File: src/rtl/mult_div_unit.sv
// mult_div_unit
//   Iterative multiply/divide unit that owns the HI/LO register pair.
//   Multiply is a WIDTH-cycle shift-add (multiplier bits LSB first);
//   divide is a WIDTH-cycle restoring divider (quotient bits MSB first).
//   Signed operations run on magnitudes and are sign-corrected in FIX.
//
// Ports
//   clk    : rising-edge clock
//   reset  : synchronous active-high reset
//   start  : begin an operation (only accepted while busy=0)
//   op     : 00 mult, 01 multu, 10 div, 11 divu
//   a, b   : rs / rt operands
//   hi_we  : mthi write enable (IDLE only)
//   lo_we  : mtlo write enable (IDLE only)
//   wdata  : mthi/mtlo data
//   busy   : operation in progress
//   done   : one-cycle pulse, HI/LO hold the new result
//   hi, lo : HI/LO registers
module mult_div_unit #(
  parameter int WIDTH = 32
) (
  input  logic             clk,
  input  logic             reset,
  input  logic             start,
  input  logic [1:0]       op,
  input  logic [WIDTH-1:0] a,
  input  logic [WIDTH-1:0] b,
  input  logic             hi_we,
  input  logic             lo_we,
  input  logic [WIDTH-1:0] wdata,
  output logic             busy,
  output logic             done,
  output logic [WIDTH-1:0] hi,
  output logic [WIDTH-1:0] lo
);

  localparam int CW = $clog2(WIDTH);

  typedef enum logic [1:0] {
    S_IDLE = 2'd0,
    S_RUN  = 2'd1,
    S_FIX  = 2'd2
  } state_t;

  state_t               state_q, state_d;
  logic                 is_div_q, is_div_d;
  logic                 res_neg_q, res_neg_d;   // product / quotient sign
  logic                 rem_neg_q, rem_neg_d;   // remainder sign (dividend sign)
  logic                 div_zero_q, div_zero_d;
  logic [CW-1:0]        cnt_q, cnt_d;
  logic [WIDTH-1:0]     opnd_q, opnd_d;         // multiplicand or divisor magnitude
  logic [2*WIDTH-1:0]   acc_q, acc_d;           // product accumulator; low half is quotient for div
  logic [WIDTH-1:0]     rem_q, rem_d;           // divide partial remainder
  logic [WIDTH-1:0]     hi_q, hi_d;
  logic [WIDTH-1:0]     lo_q, lo_d;
  logic                 busy_q, busy_d;
  logic                 done_q, done_d;

  // Operand magnitudes for the start cycle
  logic                 op_signed;
  logic [WIDTH-1:0]     a_mag, b_mag;

  // Datapath intermediates
  logic [WIDTH:0]       mul_sum;
  logic [WIDTH:0]       div_shift;              // W+1-bit trial partial remainder
  logic                 div_ge;
  logic [WIDTH-1:0]     div_diff;
  logic [2*WIDTH-1:0]   prod_fix;
  logic [WIDTH-1:0]     quot_fix, rem_fix;

  always_comb begin
    op_signed = ~op[0];
    a_mag     = (op_signed && a[WIDTH-1]) ? (~a + 1'b1) : a;
    b_mag     = (op_signed && b[WIDTH-1]) ? (~b + 1'b1) : b;

    mul_sum   = acc_q[0] ? ({1'b0, acc_q[2*WIDTH-1:WIDTH]} + {1'b0, opnd_q})
                         : {1'b0, acc_q[2*WIDTH-1:WIDTH]};

    div_shift = {rem_q, acc_q[WIDTH-1]};
    div_ge    = (div_shift >= {1'b0, opnd_q});
    // When div_ge holds the true difference is below the divisor, so W bits suffice.
    div_diff  = div_shift[WIDTH-1:0] - opnd_q;

    prod_fix  = res_neg_q ? (~acc_q + 1'b1) : acc_q;
    // A divide by zero keeps the raw all-ones quotient regardless of sign.
    quot_fix  = (res_neg_q && !div_zero_q) ? (~acc_q[WIDTH-1:0] + 1'b1) : acc_q[WIDTH-1:0];
    rem_fix   = rem_neg_q ? (~rem_q + 1'b1) : rem_q;
  end

  always_comb begin
    state_d    = state_q;
    is_div_d   = is_div_q;
    res_neg_d  = res_neg_q;
    rem_neg_d  = rem_neg_q;
    div_zero_d = div_zero_q;
    cnt_d      = cnt_q;
    opnd_d     = opnd_q;
    acc_d      = acc_q;
    rem_d      = rem_q;
    hi_d       = hi_q;
    lo_d       = lo_q;
    done_d     = 1'b0;

    unique case (state_q)
      S_IDLE: begin
        if (hi_we) hi_d = wdata;
        if (lo_we) lo_d = wdata;
        if (start) begin
          is_div_d   = op[1];
          div_zero_d = (b == '0);
          cnt_d      = '0;
          rem_d      = '0;
          if (op[1]) begin
            // Dividend shifts out of the low half MSB first, quotient shifts in.
            opnd_d    = b_mag;
            acc_d     = {{WIDTH{1'b0}}, a_mag};
            res_neg_d = op_signed && (a[WIDTH-1] ^ b[WIDTH-1]);
            rem_neg_d = op_signed && a[WIDTH-1];
          end else begin
            // Multiplier sits in the low half and is consumed LSB first.
            opnd_d    = a_mag;
            acc_d     = {{WIDTH{1'b0}}, b_mag};
            res_neg_d = op_signed && (a[WIDTH-1] ^ b[WIDTH-1]);
            rem_neg_d = 1'b0;
          end
          state_d = S_RUN;
        end
      end

      S_RUN: begin
        if (is_div_q) begin
          rem_d              = div_ge ? div_diff : div_shift[WIDTH-1:0];
          acc_d[WIDTH-1:0]   = {acc_q[WIDTH-2:0], div_ge};
        end else begin
          acc_d = {mul_sum, acc_q[WIDTH-1:1]};
        end
        cnt_d = cnt_q + 1'b1;
        if (cnt_q == CW'(WIDTH - 1)) state_d = S_FIX;
      end

      S_FIX: begin
        if (is_div_q) begin
          hi_d = rem_fix;
          lo_d = quot_fix;
        end else begin
          hi_d = prod_fix[2*WIDTH-1:WIDTH];
          lo_d = prod_fix[WIDTH-1:0];
        end
        done_d  = 1'b1;
        state_d = S_IDLE;
      end

      default: state_d = S_IDLE;
    endcase

    busy_d = (state_d != S_IDLE);
  end

  always_ff @(posedge clk) begin
    if (reset) begin
      state_q    <= S_IDLE;
      is_div_q   <= 1'b0;
      res_neg_q  <= 1'b0;
      rem_neg_q  <= 1'b0;
      div_zero_q <= 1'b0;
      cnt_q      <= '0;
      opnd_q     <= '0;
      acc_q      <= '0;
      rem_q      <= '0;
      hi_q       <= '0;
      lo_q       <= '0;
      busy_q     <= 1'b0;
      done_q     <= 1'b0;
    end else begin
      state_q    <= state_d;
      is_div_q   <= is_div_d;
      res_neg_q  <= res_neg_d;
      rem_neg_q  <= rem_neg_d;
      div_zero_q <= div_zero_d;
      cnt_q      <= cnt_d;
      opnd_q     <= opnd_d;
      acc_q      <= acc_d;
      rem_q      <= rem_d;
      hi_q       <= hi_d;
      lo_q       <= lo_d;
      busy_q     <= busy_d;
      done_q     <= done_d;
    end
  end

  assign busy = busy_q;
  assign done = done_q;
  assign hi   = hi_q;
  assign lo   = lo_q;

endmodule

File: config.mk
export PLATFORM = ihp-sg13g2
export DESIGN_NAME = mult_div_unit
export DESIGN_NICKNAME = d
export VERILOG_FILES = /design/src/rtl/mult_div_unit.sv
export SDC_FILE = /design/constraint.sdc
export NUM_CORES = 1
export LEC_CHECK = 0
export BUFFER_PORTS_ARGS = -buffer_cell sg13g2_buf_2
export CAP_MARGIN = 20
export CELL_PAD_IN_SITES_DETAIL_PLACEMENT = 1
export CELL_PAD_IN_SITES_GLOBAL_PLACEMENT = 1
export CORE_ASPECT_RATIO = 1.4
export CORE_MARGIN = 18
export CORE_UTILIZATION = 51
export DETAILED_ROUTE_END_ITERATION = 6
export PLACE_DENSITY = 0.9
export SLEW_MARGIN = 20
export SYNTH_ARGS = -nofsm -noshare
export SYNTH_HDL_FRONTEND = slang
export SYNTH_SLANG_ARGS = --single-unit
export TNS_END_PERCENT = 1
File: constraint.sdc
create_clock -name clk -period 9.55 [get_ports clk]
set_input_delay 1.91 -clock clk [delete_from_list [all_inputs] [get_ports clk]]
set_output_delay 1.91 -clock clk [all_outputs]
set_load 0.02 [all_outputs]
==> impl_metrics.toml, run 1 <==
[power_and_ir_drop]
power.total_mw = 2.43
p_leak_nw = 1470
peakVddDrop_v = 0.00310
p_per_area_nw_per_um2 = 68.8

[layout]
nets = 2871
finalCoreUtilization_pct = 57.7
stdcell_area_um2 = 35400
layout-drive-gt1-share_pct = 7.76
multi_input_area_um2 = 18900
antenna_cells = 0
syn2layout_area_growth_pct = 11.4
seq_area_um2 = 10000
nFillCells = 4517

[die]
dieArea_um2 = 81800
start_util_pct = 51.8
dieHeight_um = 331
die_x_um = 247
core_area_um2 = 61300
rows = 77
nWellTaps = 0
num_io_pins = 169

[worst_setup_path]
r2r_slack_ns = 5.79
cp-end-kind = "flop"
reg2regPathDepth = 18
worstSetupStartpointType = "primary input"
rr_startpoint = "acc_q[31]"
crit_arrival_ns = 4.79
reg2reg_to = "rem_q[8]"
cp.required_ns = 9.68
worstSetupPathType = "in -> reg"
path_max_fanout = 6

[place]
finalWeightedCongestion = 0.558
place_hpwl_um = 74700
post-place-ws_ns = 4.74
io_buffers = 168
post_dp_cell_area_um2 = 33900

[cts]
cts.sinks = 205
cts_max_level = 2
path_clk_slew_ns = 0.03
post-cts-setup-buffer-count = 0
cts_root_buffer = "buf_16"
cts_buffer_depth = 3
worstSkewPairLatency_ns = 0.26
cts_made_buffers = 31
cts_tree = "built"
hold_buffers = 0
cts.repair.resized = 0

[yosys]
synth_top_cell_area_share_pct = 31.6
synth_most_common_cell = "buf_1"
synth_area_leaders = "dfrbpq_1 (32%), xnor2_1 (7.9%), buf_1 (7.0%)"
yosysWarningCount = 1
synth-seq-cells = 205
synthTopCellsByCount = "buf_1 (305), nor2_1 (303), a21oi_1 (233)"
syn_inst = 2477
synth_cell_types = 35
avgSynthCellArea_um2 = 12.8
synth_area_um2 = 31800
synthFlopType = "dfrbpq_1"
yosysSeqAreaShare_pct = 31.6
yosys.area.top_type = "dfrbpq_1"

[route]
vias = 18500
drc = 0
first_pass_iters = 5
wl_per_cell_um = 33.2
drt_iter0_drc = 1729
totalWireLength_um = 91800
avgViaCountPerCell = 6.70
drtAntennaViolNets = 0

[sta]
fin_ws_ns = 4.89
fanout_violations = 0
slew_headroom_pct = 70.4
tns_ns = 0
period_minus_slack_ns = 4.66
rsz0062_at_grt = "no"
period_share_pct = 48.8
hold_viol = 0
drv_slew = 0
setup_viol = 0
tightest_slew_ns = 0.742
fmax_ghz = 0.215
finClkSkew_ns = 0.0104

[hold_path]
min-delay-start = "cnt_q[4]"
whs_endpoint = "state_q[1]"
min_delay_path_depth = 2
hp-class = "reg -> reg"

[job]
cap_violations = 0

[grt]
grt_pass1_vias = 17800
grt.overflow.total = 0
grt_first_pass_wirelength_um = 135000
antenna_found_initial = 0
grt_use_total_pct = 14.3
grt_max_degree = 9

[outcome]
status = "completed"
worst max-delay path, cell delays in order:
cell	delay (ns)
buf_2	0.09
nor4_2	0.22
nand4_1	0.30
nor4_2	0.26
nand4_1	0.26
nor4_1	0.24
nand2b_1	0.16
nor3_2	0.12
nor2b_1	0.23
nand3_1	0.19
nor3_2	0.16
a21oi_1	0.12
xor2_1	0.15
nand2_1	0.11
a21oi_1	0.14
a21oi_1	0.06
nor2_1	0.07
per-stage QoR:
stage | hold WS [ns] | instances
after CTS | 0.330 | 2769
final | 0.333 | 2769
after detailed placement | 0.322 | 2735
after global placement | 0.308 | 2735
after global routing | 0.345 | 2769
after floorplan | 0.273 | 2681
layout by cell type (no fill, tap or decap), types with 68 or more instances in the layout:
master	count
a21oi_1	233
buf_1	208
buf_2	168
dfrbpq_1	205
inv_1	83
mux2_1	68
nand2_1	216
nand2b_1	78
nand3_1	70
nor2_1	303
nor3_1	92
o21ai_1	205
tiehi	205
xnor2_1	174
xor2_1	77
registers in the layout, indices dropped and copies added (netlist names):
signal / flops
acc_q: 64
busy: 1
cnt_q: 5
div_zero_q: 1
done: 1
hi: 32
is_div_q: 1
lo: 32
opnd_q: 32
rem_neg_q: 1
rem_q: 32
res_neg_q: 1
state_q: 2
where the power goes:
part | switching (mW) | internal, mW
combinational | 0.245 | 0.145
clock | 0.279 | 0.510
sequential | 0.0375 | 1.22
logic make-up (layout without fill, tap and decap cells):
family	after synthesis	in the layout	share of synthesized area [%]
and+or+nand+nor	977	977	26.2
xor gates and xnor gates	251	251	11.5
AOI/OAI and AO/OA	570	570	17.8
muxes	68	68	3.88
other	1	205	0.0228
buffers and inverters	405	493	9.02
DFF	205	205	31.6
worst max-delay path by stage:
stage	start	to	slack [ns]	cells past startpoint
finish	a[0]	opnd_q[30]	4.89	17
global route	a[0]	opnd_q[30]	4.74	17
CTS	a[0]	opnd_q[30]	5.02	17
detailed placement	a[0]	opnd_q[30]	4.74	17
global placement	b[0]	acc_q[31]	4.95	17
floorplan	b[0]	acc_q[31]	5.18	22
metal layers:
metal   vias to the layer above  GRT usage [%]  routed length, µm
Metal5                        -              0                215
Metal4                       23           2.48               9310
Metal3                      926           19.1              34900
Metal2                     8791           37.9              47400
Metal1                     8806              -                  -
area by class of cell:
cell class / instances / area share, %
sequential: 205 / 28.4
inverter: 83 / 1.28
timing repair buffer: 376 / 8.57
tie: 205 / 4.20
clock buffer: 34 / 4.29
multi-input combinational: 1866 / 53.3
No activity file was read; power rests on OpenSTA's default activity.
==> run 2: changes to the inputs <==
--- a/config.mk
+++ b/config.mk
@@ -5,15 +5,16 @@
 export SDC_FILE = /design/constraint.sdc
 export NUM_CORES = 1
 export LEC_CHECK = 0
+export ABC_AREA = 1
 export BUFFER_PORTS_ARGS = -buffer_cell sg13g2_buf_2
 export CAP_MARGIN = 20
 export CELL_PAD_IN_SITES_DETAIL_PLACEMENT = 1
 export CELL_PAD_IN_SITES_GLOBAL_PLACEMENT = 1
 export CORE_ASPECT_RATIO = 1.4
 export CORE_MARGIN = 18
-export CORE_UTILIZATION = 51
+export CORE_UTILIZATION = 47
 export DETAILED_ROUTE_END_ITERATION = 6
-export PLACE_DENSITY = 0.9
+export PLACE_DENSITY = 0.85
 export SLEW_MARGIN = 20
 export SYNTH_ARGS = -nofsm -noshare
 export SYNTH_HDL_FRONTEND = slang
==> constraint.sdc (replaced) <==
create_clock -name clk -period 4.3 [get_ports clk]
set_input_delay 0.86 -clock clk [delete_from_list [all_inputs] [get_ports clk]]
set_output_delay 0.86 -clock clk [all_outputs]
set_load 0.02 [all_outputs]
==> impl_metrics.toml, run 2 <==
[power_and_ir_drop]
p_sw_mw = 1.37
pwr-share-comb_pct = 17.0
clkPwrFrac_pct = 32.1
p_leak_nw = 1740
peakVddDrop_v = 0.00339
intPower_mw = 4.16
seqPwrFrac_pct = 50.9
p_per_area_nw_per_um2 = 158
swShare_pct = 24.7

[yosys]
synth-seq-cells = 205
synth_area_leaders = "dfrbpq_1 (32%), nand2_1 (12%), a21oi_1 (8.1%)"
yosysWarningCount = 1
synthFlopType = "dfrbpq_1"
synth_top_cell_area_share_pct = 32.0
avgSynthCellArea_um2 = 12.0
synth_cell_types = 35
yosysSeqAreaShare_pct = 32.0
synth_most_common_cell = "nand2_1"
synthTopCellsByCount = "nand2_1 (519), nor2_1 (289), a21oi_1 (279)"
yosys.area.top_type = "dfrbpq_1"
synth_area_um2 = 31400
syn_inst = 2621

[worst_setup_path]
crit_slowest_cell = "nand3_1"
max_stage_delay_ns = 0.16
cp.required_ns = 4.41
crit_arrival_ns = 4.15
path_max_fanout = 4
r2r_slack_ns = 0.31
worstSetupPathType = "in -> reg"
reg2regPathDepth = 31
reg2reg_to = "hi[5]"
rr_startpoint = "acc_q[3]"
worstSetupStartpointType = "primary input"
cp-end-kind = "flop"

[grt]
metal4_usage_pct = 2.56
grt_use_metal3_pct = 18.7
grt_max_degree = 9
grt.overflow.total = 0
use_metal2_pct = 38.5
grt_pass1_vias = 18600
grt_use_total_pct = 14.3
grt_first_pass_wirelength_um = 142000
busiest_layer = "Metal2"
antenna_found_initial = 0

[die]
core_area_um2 = 65900
die_x_um = 255
dieArea_um2 = 87000
start_util_pct = 47.7
dieHeight_um = 342
nWellTaps = 0
rows = 80
num_io_pins = 169

[sta]
fin_ws_ns = 0.269
fmax_ghz = 0.248
drv_slew = 0
tightest_slew_ns = 0.679
period_minus_slack_ns = 4.03
setup_viol = 0
slew_headroom_pct = 72.9
hold_viol = 0
finClkSkew_ns = 0.0153
period_share_pct = 93.7
fanout_violations = 0

[cts]
worstSkewPairLatency_ns = 0.27
cts_max_level = 2
path_clk_slew_ns = 0.03
cts_tree = "built"
hold_buffers = 0
cts_made_buffers = 31
cts.sinks = 205
cts_root_buffer = "buf_16"
cts_buffer_depth = 3

[route]
avgViaCountPerCell = 6.46
wl_per_cell_um = 32.5
drtAntennaViolNets = 0
drt_iter0_drc = 1684
totalWireLength_um = 96800
vias = 19300
first_pass_iters = 5
drc = 0

[place]
post-place-ws_ns = -0.103
io_buffers = 168
place_hpwl_um = 81000
finalWeightedCongestion = 0.561
post_dp_cell_area_um2 = 33200

[layout]
multi_input_area_um2 = 17300
seq_area_um2 = 10000
layout_common_cells = "nand2_1 (518), nor2_1 (281), a21oi_1 (279)"
stdcell_area_um2 = 34900
nets = 3084
antenna_cells = 0
nFillCells = 5098
final_common_cell = "nand2_1"
largest_reg_flops = 64
syn2layout_area_growth_pct = 11.0
layout-drive-gt1-share_pct = 9.56
top_register = "acc_q"

[outcome]
status = "completed"

[hold_path]
min_delay_path_depth = 2
hp-class = "reg -> reg"
whs_endpoint = "state_q[1]"
min-delay-start = "cnt_q[4]"

[job]
cap_violations = 0
run 2: metal layers:
metal / vias to the layer above / routed length, µm
Metal4: 12 / 9470
Metal5: - / 41
Metal3: 893 / 36100
Metal1: 9203 / -
Metal2: 9151 / 51200
run 2: cell families (layout without fill, tap and decap cells):
kind of cell,after synthesis,after routing,share of synthesized area (%)
AND/OR/NAND/NOR,1160,1160,29.6
flip-flops,205,205,32.0
other,1,205,0.0231
XOR/XNOR,126,126,5.82
AO/OA/AOI/OAI,622,622,19.6
buffers and inverters,507,664,13.0
run 2: worst max-delay path, delay by kind of cell:
kind / cells / cell delay [ns]
AO/OA/AOI/OAI: 2 / 0.22
buffers and inverters: 8 / 0.46
AND/OR/NAND/NOR: 27 / 2.60
run 2: worst max-delay path by stage:
stage,startpoint,to,slack [ns]
final,a[0],acc_q[31],0.27
after global routing,a[0],acc_q[31],-0.03
after CTS,acc_q[0],hi[9],0.17
after detailed placement,a[0],acc_q[31],-0.10
after global placement,a[0],acc_q[31],0.24
after floorplan,b[2],acc_q[31],0.67
run 2: stage by stage:
step	util (%)	total power [mW]	TNS [ns]	cells	hold WS, ns
6_report	52.9	5.53	0	2982	0.312
4_1_cts	52.7	5.50	0	2971	0.312
3_5_place_dp	50.4	3.74	-0.265	2937	0.303
3_3_place_gp	50.4	3.71	0	2937	0.299
5_1_grt	52.9	5.69	-0.142	2982	0.334
2_1_floorplan	-	3.45	0	2825	0.281
run 2: cell type report:
| type | instances | area share [%] |
|---|---|---|
| timing repair buffer | 364 | 8.53 |
| tie | 205 | 4.27 |
| inverter | 266 | 4.33 |
| multi-input combinational | 1908 | 49.7 |
| sequential | 205 | 28.8 |
| clock buffer | 34 | 4.36 |
run 2: repair_timing:
action / CTS / global route
resized for setup: 0 / 18
endpoints found under the hold margin: 0 / 0
endpoints found under the setup margin: 0 / 51
setup buffers: 0 / 11
run 2: power groups by stage:
stage	Clock (mW)	Combinational (mW)	Sequential, mW
after CTS	1.77	0.919	2.81
after floorplan	0	0.662	2.78
after global routing	1.84	1.03	2.82
final	1.78	0.940	2.81
after detailed placement	0	0.911	2.83
after global placement	0	0.879	2.83
==> run 3: changes to the inputs <==
--- a/config.mk
+++ b/config.mk
@@ -10,10 +10,11 @@
 export CAP_MARGIN = 20
 export CELL_PAD_IN_SITES_DETAIL_PLACEMENT = 1
 export CELL_PAD_IN_SITES_GLOBAL_PLACEMENT = 1
-export CORE_ASPECT_RATIO = 1.4
+export CORE_ASPECT_RATIO = 1.75
 export CORE_MARGIN = 18
 export CORE_UTILIZATION = 47
 export DETAILED_ROUTE_END_ITERATION = 6
+export GPL_TIMING_DRIVEN = 0
 export PLACE_DENSITY = 0.85
 export SLEW_MARGIN = 20
 export SYNTH_ARGS = -nofsm -noshare
==> impl_metrics.toml, run 3 (synthesis results as in run 2) <==
[layout]
top_register = "acc_q"
layout_common_cells = "nand2_1 (515), buf_1 (376), nor2_1 (280)"
antenna_cells = 0
multi_input_area_um2 = 17400
fin_cells = 3229
final_common_cell = "nand2_1"
largest_reg_flops = 64
seq_area_um2 = 10000
nFillCells = 5156
finalCoreUtilization_pct = 56.6
stdcell_area_um2 = 37500
syn2layout_area_growth_pct = 19.5
nets = 3331
layout-drive-gt1-share_pct = 10.9

[worst_setup_path]
worstSetupStartpointType = "flop"
max_stage_delay_ns = 0.38
crit_top_cell = "nor3_2"
crit_slowest_cell = "o21ai_1"
r2r_slack_ns = -0.17
cp-end-kind = "flop"
worstSetupStartpoint = "acc_q[3]"
cp.required_ns = 4.42
rr_startpoint = "acc_q[3]"
endpoint = "hi[18]"
reg2regPathDepth = 30
reg2reg_to = "hi[18]"
worstSetupPathType = "reg -> reg"
path_max_fanout = 7
crit_arrival_ns = 4.59

[sta]
fmax_ghz = 0.224
rsz0062_at_grt = "yes"
fin_ws_ns = -0.171
drv_slew = 0
slew_headroom_pct = 83.5
holdWs_ns = 0.332
period_share_pct = 104
tightest_slew_ns = 0.415
period_minus_slack_ns = 4.47
fanout_violations = 0
finClkSkew_ns = 0.00992
hold_viol = 0
setup_viol = 10
tns_ns = -0.910

[cts]
path_clk_slew_ns = 0.03
cts_tree = "built"
cts_root_buffer = "buf_16"
cts_buffer_depth = 3
cts_made_buffers = 31
worstSkewPairLatency_ns = 0.26
cts.sinks = 205
cts_max_level = 2

[grt]
grt_max_degree = 9
grt_use_total_pct = 16.7
antenna_found_initial = 0
grt.overflow.total = 0
grt_pass1_vias = 19600
grt_first_pass_wirelength_um = 161000

[route]
first_pass_iters = 5
drc = 0
vias = 21400
drtAntennaViolNets = 0
drt_iter0_drc = 2264
avgViaCountPerCell = 6.64
totalWireLength_um = 117000
wl_per_cell_um = 36.3

[die]
num_io_pins = 169
nWellTaps = 0
dieHeight_um = 378
rows = 90
core_area_um2 = 66300
start_util_pct = 47.4
die_x_um = 231
dieArea_um2 = 87500

[place]
place_hpwl_um = 96500
post_dp_cell_area_um2 = 35300
finalWeightedCongestion = 0.580
post-place-ws_ns = -0.265
dp_cells = 3119
io_buffers = 166

[outcome]
status = "finished with violations"
failed_checks = "setup timing"

[job]
cap_violations = 0

[hold_path]
hp-class = "reg -> reg"
min-delay-start = "hi[22]"

[power_and_ir_drop]
p_leak_nw = 1610
power.total_mw = 5.72
peakVddDrop_v = 0.00334
p_per_area_nw_per_um2 = 152
## run 3: cell count changes in the layout (fill, tap and decap cells not counted), sizes merged
| cell | before | now |
|---|---|---|
| buf | 398 | 645 |
## run 3: repair_timing
item / in CTS / in global routing
resized for setup: 0 / 31
setup endpoints to repair: 1 / 56
pin swaps: 2 / 30
hold buffers: 0 / 0
setup buffers: 2 / 76
## run 3: routing by layer
metal | vias up | global-route usage (%) | share of wire (%) | routed length (µm)
Metal1 | 9699 | - | - | -
Metal2 | 10200 | 44.4 | 49 | 57300
Metal3 | 1527 | 20.6 | 35 | 41000
Metal4 | 28 | 5.38 | 16 | 19000
Metal5 | - | 0 | 0.090 | 106
## run 3: area by class of cell
cell class | count | area share, %
plain buffers | 240 | 6.87
clock buffers | 34 | 4.05
repair buffers | 371 | 8.04
multi-input cells | 1908 | 46.3
tie cells | 205 | 3.96
inverters | 266 | 4.04
flip-flops and latches | 205 | 26.8
## run 3: worst min path at each step
| stage | slack (ns) | to | depth (start not counted) |
|---|---|---|---|
| floorplan | 0.28 | state_q[1] | 2 |
| global placement | 0.29 | state_q[1] | 2 |
| detailed placement | 0.32 | state_q[1] | 2 |
| CTS | 0.33 | state_q[1] | 2 |
| global route | 0.34 | state_q[1] | 2 |
| finish | 0.33 | hi[22] | 2 |
## run 3: critical path: cells and delay by family, from the launching register on
family | cells | cell delay [ns]
AO/OA/AOI/OAI | 2 | 0.52
XOR/XNOR | 1 | 0.16
buffers and inverters | 7 | 0.73
flip-flops | 1 | 0.20
AND/OR/NAND/NOR | 20 | 2.74
## run 3: report_power, final
group	switching, mW	internal, mW
clock	0.645	1.13
combinational	0.782	0.389
sequential	0.0531	2.72
total	1.48	4.24
